The PDK used here is ASAP7 with modified .lib files: the timing, capacitance and power values were changed, while the .lef, .gds and wire RC files are unchanged. All results below are for the modified .lib, and differ from what the original PDK gives.

### config.mk
export PLATFORM = asap7
export DESIGN_NAME = sprite_scan_gen
export DESIGN_NICKNAME = d
export VERILOG_FILES = /design/src/rtl/sprite_scan_gen.sv
export SDC_FILE = /design/constraint.sdc
export NUM_CORES = 1
export LEC_CHECK = 0
export BC_NLDM_LIB_FILES = /design/modified/asap7sc7p5t_AO_RVT_FF_nldm_211120.lib /design/modified/asap7sc7p5t_INVBUF_RVT_FF_nldm_220122.lib /design/modified/asap7sc7p5t_OA_RVT_FF_nldm_211120.lib /design/modified/asap7sc7p5t_SIMPLE_RVT_FF_nldm_211120.lib /design/modified/asap7sc7p5t_SEQ_RVT_FF_nldm_220123.lib
export BUFFER_PORTS_ARGS = -buffer_cell BUFx4_ASAP7_75t_R
export CAP_MARGIN = 20
export CORE_ASPECT_RATIO = 2
export CORE_MARGIN = 1
export CORE_UTILIZATION = 35
export CORNER = BC
export DETAILED_ROUTE_END_ITERATION = 12
export PLACE_DENSITY_LB_ADDON = 0.15
export SYNTH_ARGS = -nofsm -noshare
export SYNTH_HDL_FRONTEND = slang
export SYNTH_SLANG_ARGS = --single-unit
### constraint.sdc
# times in ps, capacitances in fF
create_clock -name clk -period 175 [get_ports clk]
set_input_delay 17.5 -clock clk [delete_from_list [all_inputs] [get_ports clk]]
set_output_delay 17.5 -clock clk [all_outputs]
set_load 2 [all_outputs]
### src/rtl/sprite_scan_gen.sv
`default_nettype none
// ============================================================================
// Module   : sprite_scan_gen
// Summary  : Row-major pixel scan of the full screen or an anchored sprite box,
//            with a valid/ready pixel handshake and a start/done protocol.
//            Screen clipping is built in when SPRITE_SCAN_CLIP_EN is defined.
// Revision : 1.0  initial release
// ============================================================================
module sprite_scan_gen #(
  parameter int X_W      = 8,
  parameter int Y_W      = 7,
  parameter int SCREEN_W = 160,
  parameter int SCREEN_H = 120,
  parameter int SPRITE_W = 40,
  parameter int SPRITE_H = 40,
  parameter int ADDR_W   = 15
) (
  input  logic              clk,
  input  logic              reset,
  input  logic              start,
  input  logic              mode,
  input  logic [X_W-1:0]    xInit,
  input  logic [Y_W-1:0]    yInit,
  input  logic              ready,
  output logic [X_W-1:0]    x,
  output logic [Y_W-1:0]    y,
  output logic [ADDR_W-1:0] addr,
  output logic              plot,
  output logic              busy,
  output logic              screenDone
);

  typedef enum logic [1:0] {
    S_IDLE = 2'd0,
    S_SCAN = 2'd1,
    S_DONE = 2'd2
  } state_t;

  localparam logic [X_W-1:0] c_fullLastCol = X_W'(SCREEN_W - 1);
  localparam logic [Y_W-1:0] c_fullLastRow = Y_W'(SCREEN_H - 1);
  localparam logic [X_W-1:0] c_sprLastCol  = X_W'(SPRITE_W - 1);
  localparam logic [Y_W-1:0] c_sprLastRow  = Y_W'(SPRITE_H - 1);

  state_t            r_state;
  state_t            w_stateNext;
  logic [X_W-1:0]    r_origX;
  logic [Y_W-1:0]    r_origY;
  logic [X_W-1:0]    r_lastCol;
  logic [Y_W-1:0]    r_lastRow;
  logic [X_W-1:0]    r_col;
  logic [Y_W-1:0]    r_row;
  logic [ADDR_W-1:0] r_addr;

  logic              w_onScreen;
  logic              w_inScan;
  logic              w_plot;
  logic              w_step;
  logic              w_atLastCol;
  logic              w_atLastRow;
  logic              w_lastPixel;
  logic              w_accept;

`ifdef SPRITE_SCAN_CLIP_EN
  // Full-precision sums so a coordinate that overflows its port width is
  // treated as off-screen rather than wrapping back onto the display.
  localparam logic [X_W:0] c_screenW = (X_W+1)'(SCREEN_W);
  localparam logic [Y_W:0] c_screenH = (Y_W+1)'(SCREEN_H);

  logic [X_W:0] w_sumX;
  logic [Y_W:0] w_sumY;

  assign w_sumX     = {1'b0, r_origX} + {1'b0, r_col};
  assign w_sumY     = {1'b0, r_origY} + {1'b0, r_row};
  assign w_onScreen = (w_sumX < c_screenW) && (w_sumY < c_screenH);
`else
  assign w_onScreen = 1'b1;
`endif

  assign w_inScan    = (r_state == S_SCAN);
  assign w_plot      = w_inScan && w_onScreen;
  // Off-screen pixels never wait for ready, so they drain one per cycle.
  assign w_step      = w_inScan && (!w_plot || ready);
  assign w_atLastCol = (r_col == r_lastCol);
  assign w_atLastRow = (r_row == r_lastRow);
  assign w_lastPixel = w_atLastCol && w_atLastRow;
  assign w_accept    = (r_state == S_IDLE) && start;

  always_ff @(posedge clk or negedge reset) begin
    if (!reset) begin
      r_state   <= S_IDLE;
      r_origX   <= '0;
      r_origY   <= '0;
      r_lastCol <= '0;
      r_lastRow <= '0;
      r_col     <= '0;
      r_row     <= '0;
      r_addr    <= '0;
    end else begin
      r_state <= w_stateNext;
      if (w_accept) begin
        r_origX   <= mode ? '0 : xInit;
        r_origY   <= mode ? '0 : yInit;
        r_lastCol <= mode ? c_fullLastCol : c_sprLastCol;
        r_lastRow <= mode ? c_fullLastRow : c_sprLastRow;
        r_col     <= '0;
        r_row     <= '0;
        r_addr    <= '0;
      end else if (w_step && !w_lastPixel) begin
        r_addr <= r_addr + ADDR_W'(1);
        if (w_atLastCol) begin
          r_col <= '0;
          r_row <= r_row + Y_W'(1);
        end else begin
          r_col <= r_col + X_W'(1);
        end
      end
    end
  end

  always_comb begin
    w_stateNext = r_state;
    busy        = 1'b0;
    screenDone  = 1'b0;
    plot        = 1'b0;
    case (r_state)
      S_IDLE: begin
        if (start) begin
          w_stateNext = S_SCAN;
        end
      end
      S_SCAN: begin
        busy = 1'b1;
        plot = w_plot;
        if (w_step && w_lastPixel) begin
          w_stateNext = S_DONE;
        end
      end
      S_DONE: begin
        screenDone  = 1'b1;
        w_stateNext = S_IDLE;
      end
      default: begin
        w_stateNext = S_IDLE;
      end
    endcase
  end

  // Coordinates wrap at the port width; clipping (when built) hides the wrap.
  assign x    = r_origX + r_col;
  assign y    = r_origY + r_row;
  assign addr = r_addr;

endmodule
`default_nettype wire

### asap7_excerpts/config.mk
# Some lines of asap7/config.mk
# The design's config.mk overrides what is set with ?=.
export DONT_USE_CELLS          = *x1p*_ASAP7* *xp*_ASAP7*
export DONT_USE_CELLS          += SDF* ICG*
export IO_PLACER_H             ?= M4
export IO_PLACER_V             ?= M5
export PLACE_DENSITY ?= 0.60
export MIN_ROUTING_LAYER       ?= M2
export MIN_CLK_ROUTING_LAYER   ?= M4
export MAX_ROUTING_LAYER       ?= M7
### asap7_excerpts/tech.lef
# Some lines of asap7/lef/asap7_tech_1x_201209.lef
LAYER M1
  TYPE ROUTING ;
  DIRECTION VERTICAL ;
  PITCH 0.036 ;
  WIDTH 0.018 ;
END M1
LAYER M2
  TYPE ROUTING ;
  DIRECTION HORIZONTAL ;
  WIDTH 0.018 ;
  PITCH 0.045 0.036 ;
END M2
LAYER M3
  TYPE ROUTING ;
  DIRECTION VERTICAL ;
  PITCH 0.036 ;
  WIDTH 0.018 ;
END M3
LAYER M4
  TYPE ROUTING ;
  DIRECTION HORIZONTAL ;
  PITCH 0.048 ;
  WIDTH 0.024 ;
END M4
LAYER M5
  TYPE ROUTING ;
  DIRECTION VERTICAL ;
  PITCH 0.048 ;
  WIDTH 0.024 ;
END M5
LAYER M6
  TYPE ROUTING ;
  DIRECTION HORIZONTAL ;
  PITCH 0.064 ;
  WIDTH 0.032 ;
END M6
LAYER M7
  TYPE ROUTING ;
  DIRECTION VERTICAL ;
  PITCH 0.064 ;
  WIDTH 0.032 ;
  TYPE ROUTING ;
  DIRECTION VERTICAL ;
END M7
# Some lines of asap7/lef/asap7sc7p5t_28_R_1x_220121a.lef
SITE asap7sc7p5t
  CLASS CORE ;
  SIZE 0.054 BY 0.270 ;
END asap7sc7p5t
### asap7_excerpts/setRC.tcl
# Some lines of asap7/setRC.tcl
# kohm/um and fF/um, for estimates until the routed wires are extracted.
set_layer_rc -layer M2 -resistance 4.62311E-02 -capacitance 1.84542E-01
set_layer_rc -layer M3 -resistance 3.63251E-02 -capacitance 1.53955E-01
set_layer_rc -layer M4 -resistance 2.03083E-02 -capacitance 1.89434E-01
set_layer_rc -layer M5 -resistance 1.93005E-02 -capacitance 1.71593E-01
set_layer_rc -layer M6 -resistance 1.18619E-02 -capacitance 1.76146E-01
set_layer_rc -layer M7 -resistance 1.25311E-02 -capacitance 1.47030E-01
set_wire_rc -signal -resistance 3.23151E-02 -capacitance 1.73323E-01
set_wire_rc -clock -resistance 5.13971E-02 -capacitance 1.44549E-01
### asap7_excerpts/modified/cells.lib
/* modified .lib (not the original values) */
/* Excerpt of the modified library that the flow read. It holds, for a selection of cell families,
   the type with the most instances after synthesis (run 1). Some cells of the worst setup path
   after synthesis (run 1) are included. Some of that path's arcs have their delay table, with only
   the index points near the path's slews and loads. Where several tables fit an arc's edges, the
   slowest sets its delay; tables that set no delay on this path are left out. Further tables are
   examples, with their first few index points only. All files have the units and conditions of the
   first. Everything else is left out. */
/* /design/modified/asap7sc7p5t_AO_RVT_FF_nldm_211120.lib (modified) */
library (asap7sc7p5t_AO_RVT_FF_nldm_211120) {
  delay_model : table_lookup;
  capacitive_load_unit (1,ff);
  leakage_power_unit : "1pW";
  time_unit : "1ps";
  voltage_unit : "1V";
  input_threshold_pct_fall : 50;
  input_threshold_pct_rise : 50;
  nom_voltage : 0.77;
  output_threshold_pct_fall : 50;
  output_threshold_pct_rise : 50;
  slew_lower_threshold_pct_fall : 10;
  slew_lower_threshold_pct_rise : 10;
  slew_upper_threshold_pct_fall : 90;
  slew_upper_threshold_pct_rise : 90;
  lu_table_template (delay_template_7x7_x1) {
    variable_1 : input_net_transition;
    variable_2 : total_output_net_capacitance;
  }
  power_lut_template (power_template_7x7_x1) {
    variable_1 : input_transition_time;
    variable_2 : total_output_net_capacitance;
  }
  cell (AO21x1_ASAP7_75t_R) {
    area : 0.08748;
    leakage_power () {
      value : 59.871;
    }
    pin (Y) {
      direction : output;
      function : "(A1 * A2) + (B)";
      timing () {
        related_pin : "A1";
        timing_sense : positive_unate;
        timing_type : combinational;
        cell_rise (delay_template_7x7_x1) {
          index_1 ("5, 10");
          index_2 ("0.72, 1.44");
          values ( \
            "8.85996, 10.4944", \
            "9.49082, 11.128" \
          );
        }
      }
      internal_power () {
        related_pin : "B";
        when : "(!A1 * !A2)";
        rise_power (power_template_7x7_x1) {
          index_1 ("5, 10, 20");
          index_2 ("0.72, 1.44, 2.88");
          values ( \
            "0.0722465, 0.0756453, 0.0785929", \
            "0.0687776, 0.0715743, 0.0746251", \
            "0.0667464, 0.0692816, 0.0725035" \
          );
        }
      }
    }
    pin (A1) {
      direction : input;
      capacitance : 0.663409;
    }
    pin (A2) {
      direction : input;
      capacitance : 0.678565;
    }
    pin (B) {
      direction : input;
      capacitance : 0.678875;
    }
  }
}
/* /design/modified/asap7sc7p5t_INVBUF_RVT_FF_nldm_220122.lib (modified) */
library (asap7sc7p5t_INVBUF_RVT_FF_nldm_211120) {
  lu_table_template (delay_template_7x7_x1) {
    variable_1 : input_net_transition;
    variable_2 : total_output_net_capacitance;
  }
  cell (BUFx2_ASAP7_75t_R) {
    area : 0.0729;
    leakage_power () {
      value : 74.8016;
    }
    pin (Y) {
      direction : output;
      function : "A";
      timing () {
        related_pin : "A";
        timing_sense : positive_unate;
        timing_type : combinational;
        cell_fall (delay_template_7x7_x1) {
          index_1 ("5, 10");
          index_2 ("2.88, 5.76");
          values ( \
            "10.2996, 12.8179", \
            "11.3818, 13.8807" \
          );
        }
      }
    }
    pin (A) {
      direction : input;
      capacitance : 0.744384;
    }
  }
  cell (INVx1_ASAP7_75t_R) {
    area : 0.04374;
    leakage_power () {
      value : 22.5052;
    }
    pin (Y) {
      direction : output;
      function : "!A";
      timing () {
        related_pin : "A";
        timing_sense : negative_unate;
        timing_type : combinational;
        cell_fall (delay_template_7x7_x1) {
          index_1 ("10, 20, 40");
          index_2 ("0.72, 1.44");
          values ( \
            "4.90566, 6.58747", \
            "6.17636, 8.43297", \
            "7.76135, 10.8039" \
          );
        }
      }
    }
    pin (A) {
      direction : input;
      capacitance : 0.629019;
    }
  }
}
/* /design/modified/asap7sc7p5t_OA_RVT_FF_nldm_211120.lib (modified) */
library (asap7sc7p5t_OA_RVT_FF_nldm_211120) {
  lu_table_template (delay_template_7x7_x1) {
    variable_1 : input_net_transition;
    variable_2 : total_output_net_capacitance;
  }
  cell (OAI21x1_ASAP7_75t_R) {
    area : 0.11664;
    leakage_power () {
      value : 97.0691;
    }
    pin (Y) {
      direction : output;
      function : "(!A1 * !A2) + (!B)";
      timing () {
        related_pin : "A1";
        timing_sense : negative_unate;
        timing_type : combinational;
        cell_rise (delay_template_7x7_x1) {
          index_1 ("5, 10");
          index_2 ("0.72, 1.44");
          values ( \
            "4.95567, 6.20103", \
            "5.93419, 7.16001" \
          );
        }
      }
    }
    pin (A1) {
      direction : input;
      capacitance : 1.4127;
    }
    pin (A2) {
      direction : input;
      capacitance : 1.22997;
    }
    pin (B) {
      direction : input;
      capacitance : 1.57193;
    }
  }
}
/* /design/modified/asap7sc7p5t_SIMPLE_RVT_FF_nldm_211120.lib (modified) */
library (asap7sc7p5t_SIMPLE_RVT_FF_nldm_250407) {
  lu_table_template (delay_template_7x7) {
    variable_1 : input_net_transition;
    variable_2 : total_output_net_capacitance;
  }
  power_lut_template (power_template_7x7) {
    variable_1 : input_transition_time;
    variable_2 : total_output_net_capacitance;
  }
  cell (AND3x1_ASAP7_75t_R) {
    area : 0.08748;
    cell_leakage_power : 65.7719;
    leakage_power () {
      value : 65.7719;
    }
    pin (Y) {
      direction : output;
      function : "(A * B * C)";
      timing () {
        related_pin : "A";
        timing_sense : positive_unate;
        timing_type : combinational;
        cell_rise (delay_template_7x7) {
          index_1 ("5, 10, 20");
          index_2 ("0.72, 1.44, 2.88");
          values ( \
            "13.3086, 15.4715, 19.1649", \
            "14.3695, 16.5205, 20.2082", \
            "16.4727, 18.6349, 22.3342" \
          );
        }
      }
      internal_power () {
        related_pin : "C";
        rise_power (power_template_7x7) {
          index_1 ("5, 10");
          index_2 ("0.72, 1.44");
          values ( \
            "0.362125, 0.371959", \
            "0.351447, 0.361175" \
          );
        }
      }
    }
    pin (A) {
      direction : input;
      capacitance : 0.777453;
    }
    pin (B) {
      direction : input;
      capacitance : 0.728812;
    }
    pin (C) {
      direction : input;
      capacitance : 0.768046;
    }
  }
  cell (MAJx2_ASAP7_75t_R) {
    area : 0.13122;
    cell_leakage_power : 76.7821;
    leakage_power () {
      value : 76.7821;
    }
    pin (Y) {
      direction : output;
      function : "(A * B) + (A * C) + (B * C)";
      timing () {
        related_pin : "C";
        timing_sense : positive_unate;
        timing_type : combinational;
        when : "(!A * B)";
        cell_fall (delay_template_7x7) {
          index_1 ("5, 10, 20");
          index_2 ("1.44, 2.88");
          values ( \
            "14.9986, 16.9583", \
            "16.0412, 17.9991", \
            "17.9218, 19.8756" \
          );
        }
      }
    }
    pin (A) {
      direction : input;
      capacitance : 0.811909;
    }
    pin (B) {
      direction : input;
      capacitance : 1.53836;
    }
    pin (C) {
      direction : input;
      capacitance : 1.32478;
    }
  }
  cell (NAND2x1_ASAP7_75t_R) {
    area : 0.08748;
    cell_leakage_power : 89.0878;
    leakage_power () {
      value : 89.0878;
    }
    pin (Y) {
      direction : output;
      function : "(!A) + (!B)";
      timing () {
        related_pin : "A";
        timing_sense : negative_unate;
        timing_type : combinational;
        cell_rise (delay_template_7x7) {
          index_1 ("5, 10, 20");
          index_2 ("0.72, 1.44");
          values ( \
            "4.65296, 5.85432", \
            "5.63639, 6.84492", \
            "7.37658, 8.81454" \
          );
        }
      }
    }
    pin (A) {
      direction : input;
      capacitance : 1.00345;
    }
    pin (B) {
      direction : input;
      capacitance : 1.00491;
    }
  }
  cell (NOR2x1_ASAP7_75t_R) {
    area : 0.08748;
    cell_leakage_power : 30.2761;
    leakage_power () {
      value : 30.2761;
    }
    pin (Y) {
      direction : output;
      function : "(!A * !B)";
      timing () {
        related_pin : "A";
        timing_sense : negative_unate;
        timing_type : combinational;
        cell_rise (delay_template_7x7) {
          index_1 ("5, 10, 20");
          index_2 ("0.72, 1.44, 2.88");
          values ( \
            "4.11866, 5.26536, 7.50816", \
            "4.85846, 6.04176, 8.29578", \
            "5.81156, 7.22238, 9.72696" \
          );
        }
      }
    }
    pin (A) {
      direction : input;
      capacitance : 1.3618;
    }
    pin (B) {
      direction : input;
      capacitance : 1.38024;
    }
  }
  cell (OR2x2_ASAP7_75t_R) {
    area : 0.08748;
    pin (Y) {
      direction : output;
      function : "(A) + (B)";
      timing () {
        related_pin : "A";
        timing_sense : positive_unate;
        timing_type : combinational;
        cell_fall (delay_template_7x7) {
          index_1 ("20, 40");
          index_2 ("1.44, 2.88");
          values ( \
            "13.8283, 15.523", \
            "16.2018, 17.953" \
          );
        }
      }
    }
    pin (A) {
      direction : input;
      capacitance : 0.551154;
    }
    pin (B) {
      direction : input;
      capacitance : 0.54916;
    }
  }
  cell (OR3x1_ASAP7_75t_R) {
    area : 0.08748;
    cell_leakage_power : 50.9647;
    leakage_power () {
      value : 50.9647;
    }
    pin (Y) {
      direction : output;
      function : "(A) + (B) + (C)";
    }
    pin (A) {
      direction : input;
      capacitance : 0.627547;
    }
    pin (B) {
      direction : input;
      capacitance : 0.58866;
    }
    pin (C) {
      direction : input;
      capacitance : 0.620417;
    }
  }
  cell (TIEHIx1_ASAP7_75t_R) {
    area : 0.04374;
    cell_leakage_power : 0.56215;
    leakage_power () {
      value : 0.56215;
    }
    pin (H) {
      direction : output;
      function : "1";
    }
  }
  cell (XNOR2x2_ASAP7_75t_R) {
    area : 0.16038;
    pin (Y) {
      direction : output;
      function : "(A * B) + (!A * !B)";
      timing () {
        related_pin : "B";
        timing_sense : non_unate;
        timing_type : combinational;
        cell_rise (delay_template_7x7) {
          index_1 ("5, 10");
          index_2 ("1.44, 2.88");
          values ( \
            "17.6439, 19.6215", \
            "18.9208, 20.8923" \
          );
        }
      }
    }
    pin (A) {
      direction : input;
      capacitance : 0.984838;
    }
    pin (B) {
      direction : input;
      capacitance : 0.923049;
    }
  }
  cell (XOR2x2_ASAP7_75t_R) {
    area : 0.16038;
    cell_leakage_power : 108.827;
    leakage_power () {
      value : 108.827;
    }
    pin (Y) {
      direction : output;
      function : "(A * !B) + (!A * B)";
    }
    pin (A) {
      direction : input;
      capacitance : 0.906202;
    }
    pin (B) {
      direction : input;
      capacitance : 0.984383;
    }
  }
}
/* /design/modified/asap7sc7p5t_SEQ_RVT_FF_nldm_220123.lib (modified) */
library (asap7sc7p5t_SEQ_RVT_FF_nldm_220123) {
  lu_table_template (delay_template_7x7) {
    variable_1 : input_net_transition;
    variable_2 : total_output_net_capacitance;
  }
  power_lut_template (passive_power_template_7x1) {
    variable_1 : input_transition_time;
  }
  cell (DFFASRHQNx1_ASAP7_75t_R) {
    area : 0.37908;
    leakage_power () {
      value : 141.097;
    }
    pin (QN) {
      direction : output;
      function : "IQN";
      timing () {
        related_pin : "CLK";
        timing_sense : non_unate;
        timing_type : rising_edge;
        cell_fall (delay_template_7x7) {
          index_1 ("5, 10");
          index_2 ("2.88, 5.76");
          values ( \
            "24.3134, 29.3227", \
            "25.1131, 30.1209" \
          );
        }
      }
    }
    pin (CLK) {
      direction : input;
      capacitance : 0.472963;
      internal_power () {
        when : "(!D * !RESETN * !SETN * !QN)";
        rise_power (passive_power_template_7x1) {
          index_1 ("5, 10, 20");
          values ( \
            "0.351225, 0.346143, 0.341221" \
          );
        }
      }
    }
    pin (D) {
      direction : input;
      capacitance : 0.586023;
    }
    pin (RESETN) {
      direction : input;
      capacitance : 0.754734;
    }
    pin (SETN) {
      direction : input;
      capacitance : 1.09459;
    }
    ff (IQN,IQNN) {
      clear : "!SETN";
      clocked_on : "CLK";
      next_state : "!D";
      preset : "!RESETN";
    }
  }
}
# results with the modified .lib
# == The excerpt's cells in the synthesized netlist (run 1) ==
# synth_cells_by_type
cell_type,count,area_um2
DFFASRHQNx1,50,18.954
INVx1,46,2.012
AND3x1,28,2.449
AO21x1,28,2.449
OR3x1,16,1.400
MAJx2,15,1.968
XOR2x2,14,2.245
XNOR2x2,13,2.085
BUFx2,11,0.802
OAI21x1,8,0.933
NOR2x1,8,0.700
OR2x2,7,0.612
NAND2x1,4,0.350
TIEHIx1,1,0.044
other types (28),82,10.206
all cells,331,47.210

# == Worst setup path after synthesis (run 1), arc by arc ==
# Ideal clock, no wire load.
# synth_launch
path_kind,reg-to-output
launch_clock_arrival_ps,0.0
# synth_arcs
cell_type,pins,edge_in_out,input_transition_ps,fanout,load_cap_fF,cell_delay_ps,t_out_ps
DFFASRHQNx1,CLK to QN,rise to fall,0.0,7,5.35,27.8,27.8
OR2x2,A to Y,fall to fall,20.0,1,0.74,13.0,40.8
BUFx2,A to Y,fall to fall,4.5,2,3.36,10.6,51.4
FAx1,CI to CON,fall to rise,7.6,2,1.55,14.4,65.8
INVx1,A to Y,rise to fall,27.3,1,1.32,8.9,74.7
MAJx2,C to Y,fall to fall,10.8,1,1.32,16.0,90.8
MAJx2,C to Y,fall to fall,6.6,2,2.31,16.5,107.3
MAJx2,C to Y,fall to fall,8.6,1,1.32,15.6,122.9
MAJx2,C to Y,fall to fall,6.7,1,0.84,14.5,137.4
XNOR2x2,B to Y,fall to rise,5.7,1,2.00,18.6,156.0
# synth_capture
arrival_ps,156.0
required_ps,157.5
path_slack_ps,1.5

# results with the modified .lib
==> results.json, run 1 <==
{
  "outcome": "complete, but fails checks",
  "violations": "setup timing",
  "drv_slew": 0,
  "die_area_um2": 188,
  "first_iter_violations": 49,
  "dp.cells": 548,
  "final_area_um2": 59.9,
  "yosysWarnings": 1,
  "drc": 0,
  "gp_congestion": 0.537,
  "synth_xor_area_frac": 0.110,
  "n_antenna_cell": 0,
  "period_share": 1.14,
  "path_class": "register to output port",
  "yosys.area_share.simple": 0.189,
  "post_drt_wl_per_cell_um": 1.72,
  "io_pins": 53,
  "port_buffers": 52,
  "globalRoutem3Util": 0.158,
  "syn2layout_area_growth_pct": 26.9,
  "irDropWorstVdd_mv": 12.7,
  "finalNetCount": 472,
  "htreeDepth": 2,
  "timing.final.ws_setup_ps": -23.9,
  "hold_viol_final": 0,
  "root_buffer": "BUFx4",
  "hold_path.class": "primary input to async pin",
  "grt_pass1_vias": 3303,
  "crit_path_start_kind": "register",
  "finalNonFillerCells": 571,
  "grt-ovfl-total": 0,
  "multi_input_area_um2": 24.5,
  "synth_commonest_cells": "50 x DFFASRHQNx1, 46 x INVx1, 28 x AND3x1, 28 x AO21x1, 16 x OR3x1",
  "synth.area.top_cells": "DFFASRHQNx1 40%, AND3x1 5.2%, AO21x1 5.2%",
  "cp_common_cell": "MAJx2",
  "dpl_cell_area_um2": 57.7,
  "path_cells": "OR2x2 > FAx1 > INVx1 > MAJx2 > MAJx2 > MAJx2 > MAJx2 > XNOR2x2 > BUFx4f",
  "synth_area_um2": 47.2,
  "async_flop_share": 1.00,
  "setup_viol": 4,
  "max_stage_delay_ps": 23,
  "track_usage": 0.0656,
  "synth.avg_cell_area_um2": 0.143,
  "clkSinkCount": 50,
  "synth_top_area_frac": 0.401,
  "yosysMostFrequentCell": "DFFASRHQNx1",
  "regArea_um2": 19.0,
  "place.detailed.hpwl_um": 726,
  "slew_headroom": 0.735,
  "power_density_nw_per_um2": 43000,
  "synth.largest_area_cell": "DFFASRHQNx1",
  "crit_family": "adder cells",
  "ant_nets": 0,
  "maxCapViolCount": 0,
  "dieWidth_um": 10.2,
  "yosysSeqAreaShare": 0.401,
  "worst_pin_slew_ps": 84.8,
  "synthFlopType": "DFFASRHQNx1",
  "cts_tree": "built",
  "use_m2": 0.119,
  "drt-total-wl_um": 984,
  "grt_pass1_wl_mm": 1.57,
  "cts.clk_slew.worst_paths_ps": 13,
  "numCtsBuffers": 5,
  "crit_path_max_fanout": 2,
  "start_util": 0.357,
  "synth-seq-cells": 50,
  "drive_above_1_share": 0.386,
  "synth_compound_area_frac": 0.170,
  "slowest_stage": "DFFASRHQNx1",
  "clock_latency_ps": 30,
  "ys_types": 42,
  "synthCells": 331,
  "path_buf_inv": 2,
  "use_m4": 0.0133,
  "rows": 60,
  "min_period_ps": 199,
  "via_count": 3370,
  "p_leak_nw": 25.8,
  "dieHeight_um": 18.4,
  "core_um2": 132,
  "holdBufCountCts": 0,
  "cp_data_required_time_ps": 158,
  "fin_skew_ps": 2.52,
  "synthAdderAreaFrac": 0.0503,
  "synth_comb_area_leader": "simple AND/OR/NAND/NOR gates",
  "max_freq_ghz": 5.03,
  "rsz0062_at_grt": "yes",
  "crit_arrival_ps": 181,
  "end_kind": "output port",
  "fillCellCount": 728,
  "grt_busiest_layer": "M3",
  "via_per_inst": 5.90,
  "drt-pass1-iter-count": 2,
  "grt_start_max_net_pins": 51,
  "cts_buffer_depth": 2
}
[layout make-up]
| cell class | count | area share |
|---|---|---|
| Clock buffer | 7 | 0.0124 |
| Clock inverter | 1 | 0.000730 |
| Inverter | 46 | 0.0341 |
| Multi-Input combinational cell | 216 | 0.409 |
| Sequential cell | 50 | 0.316 |
| Tap cell | 120 | 0.0584 |
| Tie cell | 50 | 0.0365 |
| Timing Repair Buffer | 81 | 0.132 |
[metal layers]
layer,wire length (um),vias up
M1,-,1295
M2,333,1904
M3,572,135
M4,41,36
M5,37,0
M6,0,0
M7,0,-
[worst register-to-register path: cells and delay by family, from the launching register on]
family | cells | stage delay [ps]
AND/OR/NAND/NOR | 3 | 59
buffers and inverters | 4 | 40
AO/OA/AOI/OAI | 2 | 35
flip-flops | 1 | 27
[logic make-up after synthesis]
logic type / count (synthesis)
flip-flops: 50
XOR/XNOR: 32
adder cells (fa/ha/maj): 17
AND/OR/NAND/NOR: 95
buffers and inverters: 64
AO/OA/AOI/OAI: 72
other: 1
[flip-flops by register name, indices dropped and copies added, names as in the netlist]
name and cells:
r_lastRow 2, r_row 7, r_col 8, addr 15, r_state 2, r_origY 7, r_origX 8, r_lastCol 1
[per-stage QoR]
stage	hold WS [ps]	power [mW]	utilization	setup slack (ps)	setup TNS, ps
4_1_cts	2.14	2.57	0.451	-25.3	-46.4
3_3_place_gp	22.3	2.22	0.437	4.97	0
5_1_grt	1.36	2.68	0.454	-29.3	-66.6
2_1_floorplan	8.71	1.74	-	1.52	0
6_report	0.326	2.58	0.454	-23.9	-47.9
3_5_place_dp	22.8	2.23	0.437	4.14	0
[placed cells by master, fill, tap and decap left out, drive strengths merged]
cell / instances
NOR2: 8
OAI21: 8
OA211: 7
AO221: 2
XNOR2: 17
AO211: 1
AOI21: 7
OA22: 1
NAND2: 4
FA: 2
XOR2: 15
MAJ: 15
INV: 47
AND5: 3
OR4: 7
OR5: 3
AO31: 1
DFFASRHQN: 50
NOR3: 2
OR2: 7
AOI211: 1
NAND3: 1
AO21: 28
OR3: 17
AND2: 12
OA21: 8
AND4: 1
AOI22: 2
OAI22: 1
AO22: 5
TIEHI: 50
AND3: 30
BUF: 88
[what timing repair did]
item / in CTS / in global routing
resized for setup: 5 / 4
setup endpoints to repair: 4 / 7
setup buffers: 11 / 5
pin swaps: 7 / 8
[power breakdown]
group	internal [mW]	switching [mW]	leakage (nW)
clock network	0.107	0.136	0.497
logic	0.872	0.650	21.3
registers	0.600	0.213	4.05
[path summary, 6_finish.rpt]
check                                        from                  endpoint  slack, ps  cells after the start
setup / recovery           r_origY[0]$_DFFE_PN0P_                      y[6]        -24                      9
hold reg to reg              addr[12]$_DFFE_PN0P_      addr[12]$_DFFE_PN0P_         23                      1
setup reg to reg             r_row[1]$_DFFE_PN0P_      addr[14]$_DFFE_PN0P_          6                      9
min in group clk                             mode  r_lastRow[4]$_DFFE_PN0P_          2                      2
hold / removal                              reset      addr[10]$_DFFE_PN0P_        0.3                      1
max in group asynchronous                   reset    r_origY[2]$_DFFE_PN0P_        152                      1
Power figures use the tool's default switching activity.
==> run 2, diff against run 1 <==
==> constraint.sdc (replaced) <==
# times in ps, capacitances in fF
create_clock -name clk -period 235 [get_ports clk]
set_input_delay 23.5 -clock clk [delete_from_list [all_inputs] [get_ports clk]]
set_output_delay 23.5 -clock clk [all_outputs]
set_load 2 [all_outputs]
# results with the modified .lib
==> run 2 against run 1 <==
Compared with the run above: the run now ends clean; clock power is 35% lower; non-clock buffer count down 26; sequential power decreased by 20%; power fell by 32%; combinational power down 37%; hold slack improved by 6.8 ps; count of clock-buffer cells in the layout down 2; clock skew increased by 0.21 ps; critical path type unchanged; largest power group unchanged; highest routed layer unchanged.
==> results.json, run 2 (same netlist as run 1, synthesis figures left out) <==
{
  "outcome": "finished clean",
  "root_buffer": "BUFx4",
  "final_cell_mix": "57 x BUFx4, 50 x DFFASRHQNx1, 50 x TIEHIx1, 48 x INVx1",
  "max_freq_ghz": 4.62,
  "top_layer_used": "M5",
  "worstRegToRegCells": 7,
  "grt_pass1_vias": 3200,
  "core_um2": 132,
  "via_count": 3230,
  "pwr-share-comb": 0.543,
  "rows": 60,
  "total_power_mw": 1.76,
  "n_antenna_cell": 0,
  "ff2ff_setup_slack_ps": 49,
  "finalNonFillerCells": 545,
  "dp.cells": 537,
  "internal-power_mw": 1.06,
  "dr_wl_m3_um": 543,
  "dieHeight_um": 18.4,
  "crit_arrival_ps": 193,
  "p_leak_nw": 23.4,
  "period_share": 0.922,
  "clock_latency_ps": 29,
  "p_clk_frac": 0.090,
  "post_cts_resized": 0,
  "hold_viol_final": 0,
  "cts_setup_buffers": 0,
  "layout_commonest_cell": "BUFx4",
  "worst_pin_slew_ps": 104,
  "final_util": 0.435,
  "netSwitchingPower_uw": 705,
  "hold_path.class": "primary input to async pin",
  "reg2reg_to": "addr[14]$_DFFE_PN0P_",
  "fin_hold_ws_ps": 7.13,
  "slew_headroom": 0.675,
  "post_drt_wl_per_cell_um": 1.73,
  "seqPwrFrac": 0.367,
  "irDropWorstVdd_mv": 8.52,
  "cts_buffer_depth": 2,
  "finalNetCount": 446,
  "first_iter_violations": 58,
  "track_usage": 0.0632,
  "holdBufCountCts": 0,
  "drt-total-wl_um": 945,
  "place.detailed.hpwl_um": 706,
  "swShare": 0.399,
  "syn2layout_area_growth_pct": 21.7,
  "maxCapViolCount": 0,
  "finalSetupTns_ps": 0,
  "cts.clk_slew.worst_paths_ps": 14,
  "grt_start_max_net_pins": 51,
  "rsz0062_at_grt": "no",
  "crit_path_max_fanout": 7,
  "wl_m4_um": 45,
  "min_period_ps": 217,
  "gp_congestion": 0.536,
  "drive_above_1_share": 0.339,
  "via_per_inst": 5.93,
  "fin_skew_ps": 2.73,
  "worstReg2RegStart": "r_lastRow[4]$_DFFE_PN0P_",
  "end_kind": "output port",
  "drv_slew": 0,
  "numCtsBuffers": 5,
  "crit_path_start_kind": "register",
  "power_density_nw_per_um2": 30700,
  "dieWidth_um": 10.2,
  "clkSinkCount": 50,
  "io_pins": 53,
  "grt-ovfl-total": 0,
  "cts_tree": "built",
  "wl_m2_um": 320,
  "port_buffers": 52,
  "path_class": "register to output port",
  "start_util": 0.357,
  "grt_pass1_wl_mm": 1.52,
  "cp_data_required_time_ps": 212,
  "die_area_um2": 188,
  "drc": 0,
  "htreeDepth": 2,
  "ant_nets": 0,
  "largest_reg_flops": 15,
  "drt-pass1-iter-count": 3,
  "setup_viol": 0
}
-- run 2: cell types whose count changed in the layout (fill, tap and decap cells not counted), moves of 2 or more --
| cell | previous run | this run |
|---|---|---|
| BUFx4f | 5 | 0 |
| BUFx3 | 29 | 2 |
| INVx1 | 45 | 48 |
| INVx2 | 2 | 0 |
| BUFx4 | 52 | 57 |
| BUFx5 | 2 | 0 |
-- run 2: how the worst max path moves through the flow --
stage / start / to / slack (ps)
6_report: r_row[0]$_DFFE_PN0P_ / y[6] / 18
5_1_grt: r_row[0]$_DFFE_PN0P_ / y[6] / 12
4_1_cts: r_row[0]$_DFFE_PN0P_ / y[6] / 18
3_5_place_dp: r_row[0]$_DFFE_PN0P_ / y[6] / 49
3_3_place_gp: r_row[0]$_DFFE_PN0P_ / y[6] / 50
2_1_floorplan: r_row[0]$_DFFE_PN0P_ / y[6] / 56
-- run 2: final cells by class --
type | count | area (um2)
multi-input combinational | 216 | 24.5
sequential | 50 | 19.0
tap | 120 | 3.50
tie | 50 | 2.19
clock inverter | 3 | 0.160
fill | 704 | 74.6
timing repair buffer | 55 | 5.63
clock buffer | 5 | 0.510
inverter | 46 | 2.01
-- run 2: worst max-delay path: stages (launching register included) --
cell and delay [ps]:
DFFASRHQNx1 30, OR2x2 16, FAx1 15, INVx1 9, MAJx2 16, MAJx2 17, MAJx2 16, MAJx2 15
XNOR2x2 17, BUFx4 12
-- run 2: through the flow --
stage          instance area [um2]  worst slack [ps]
2_1_floorplan                 49.4              55.5
6_report                      57.5              18.4
4_1_cts                       57.5              17.5
5_1_grt                       57.5              12.3
3_3_place_gp                  56.8              49.6
3_5_place_dp                  56.8              49.1
-- run 2: per-layer routing --
metal / vias up / track usage
M1: 1245 / -
M2: 1834 / 0.118
M3: 115 / 0.147
M4: 36 / 0.0153
M5: 0 / 0.0222
M6: 0 / 0
M7: - / 0
-- run 2: power groups by stage --
stage	Combinational [mW]	Sequential [mW]	Clock (mW)
floorplan	0.686	0.612	0
finish	0.957	0.648	0.159
global route	0.996	0.663	0.170
CTS	0.969	0.652	0.164
detailed placement	0.966	0.659	0
global placement	0.964	0.656	0
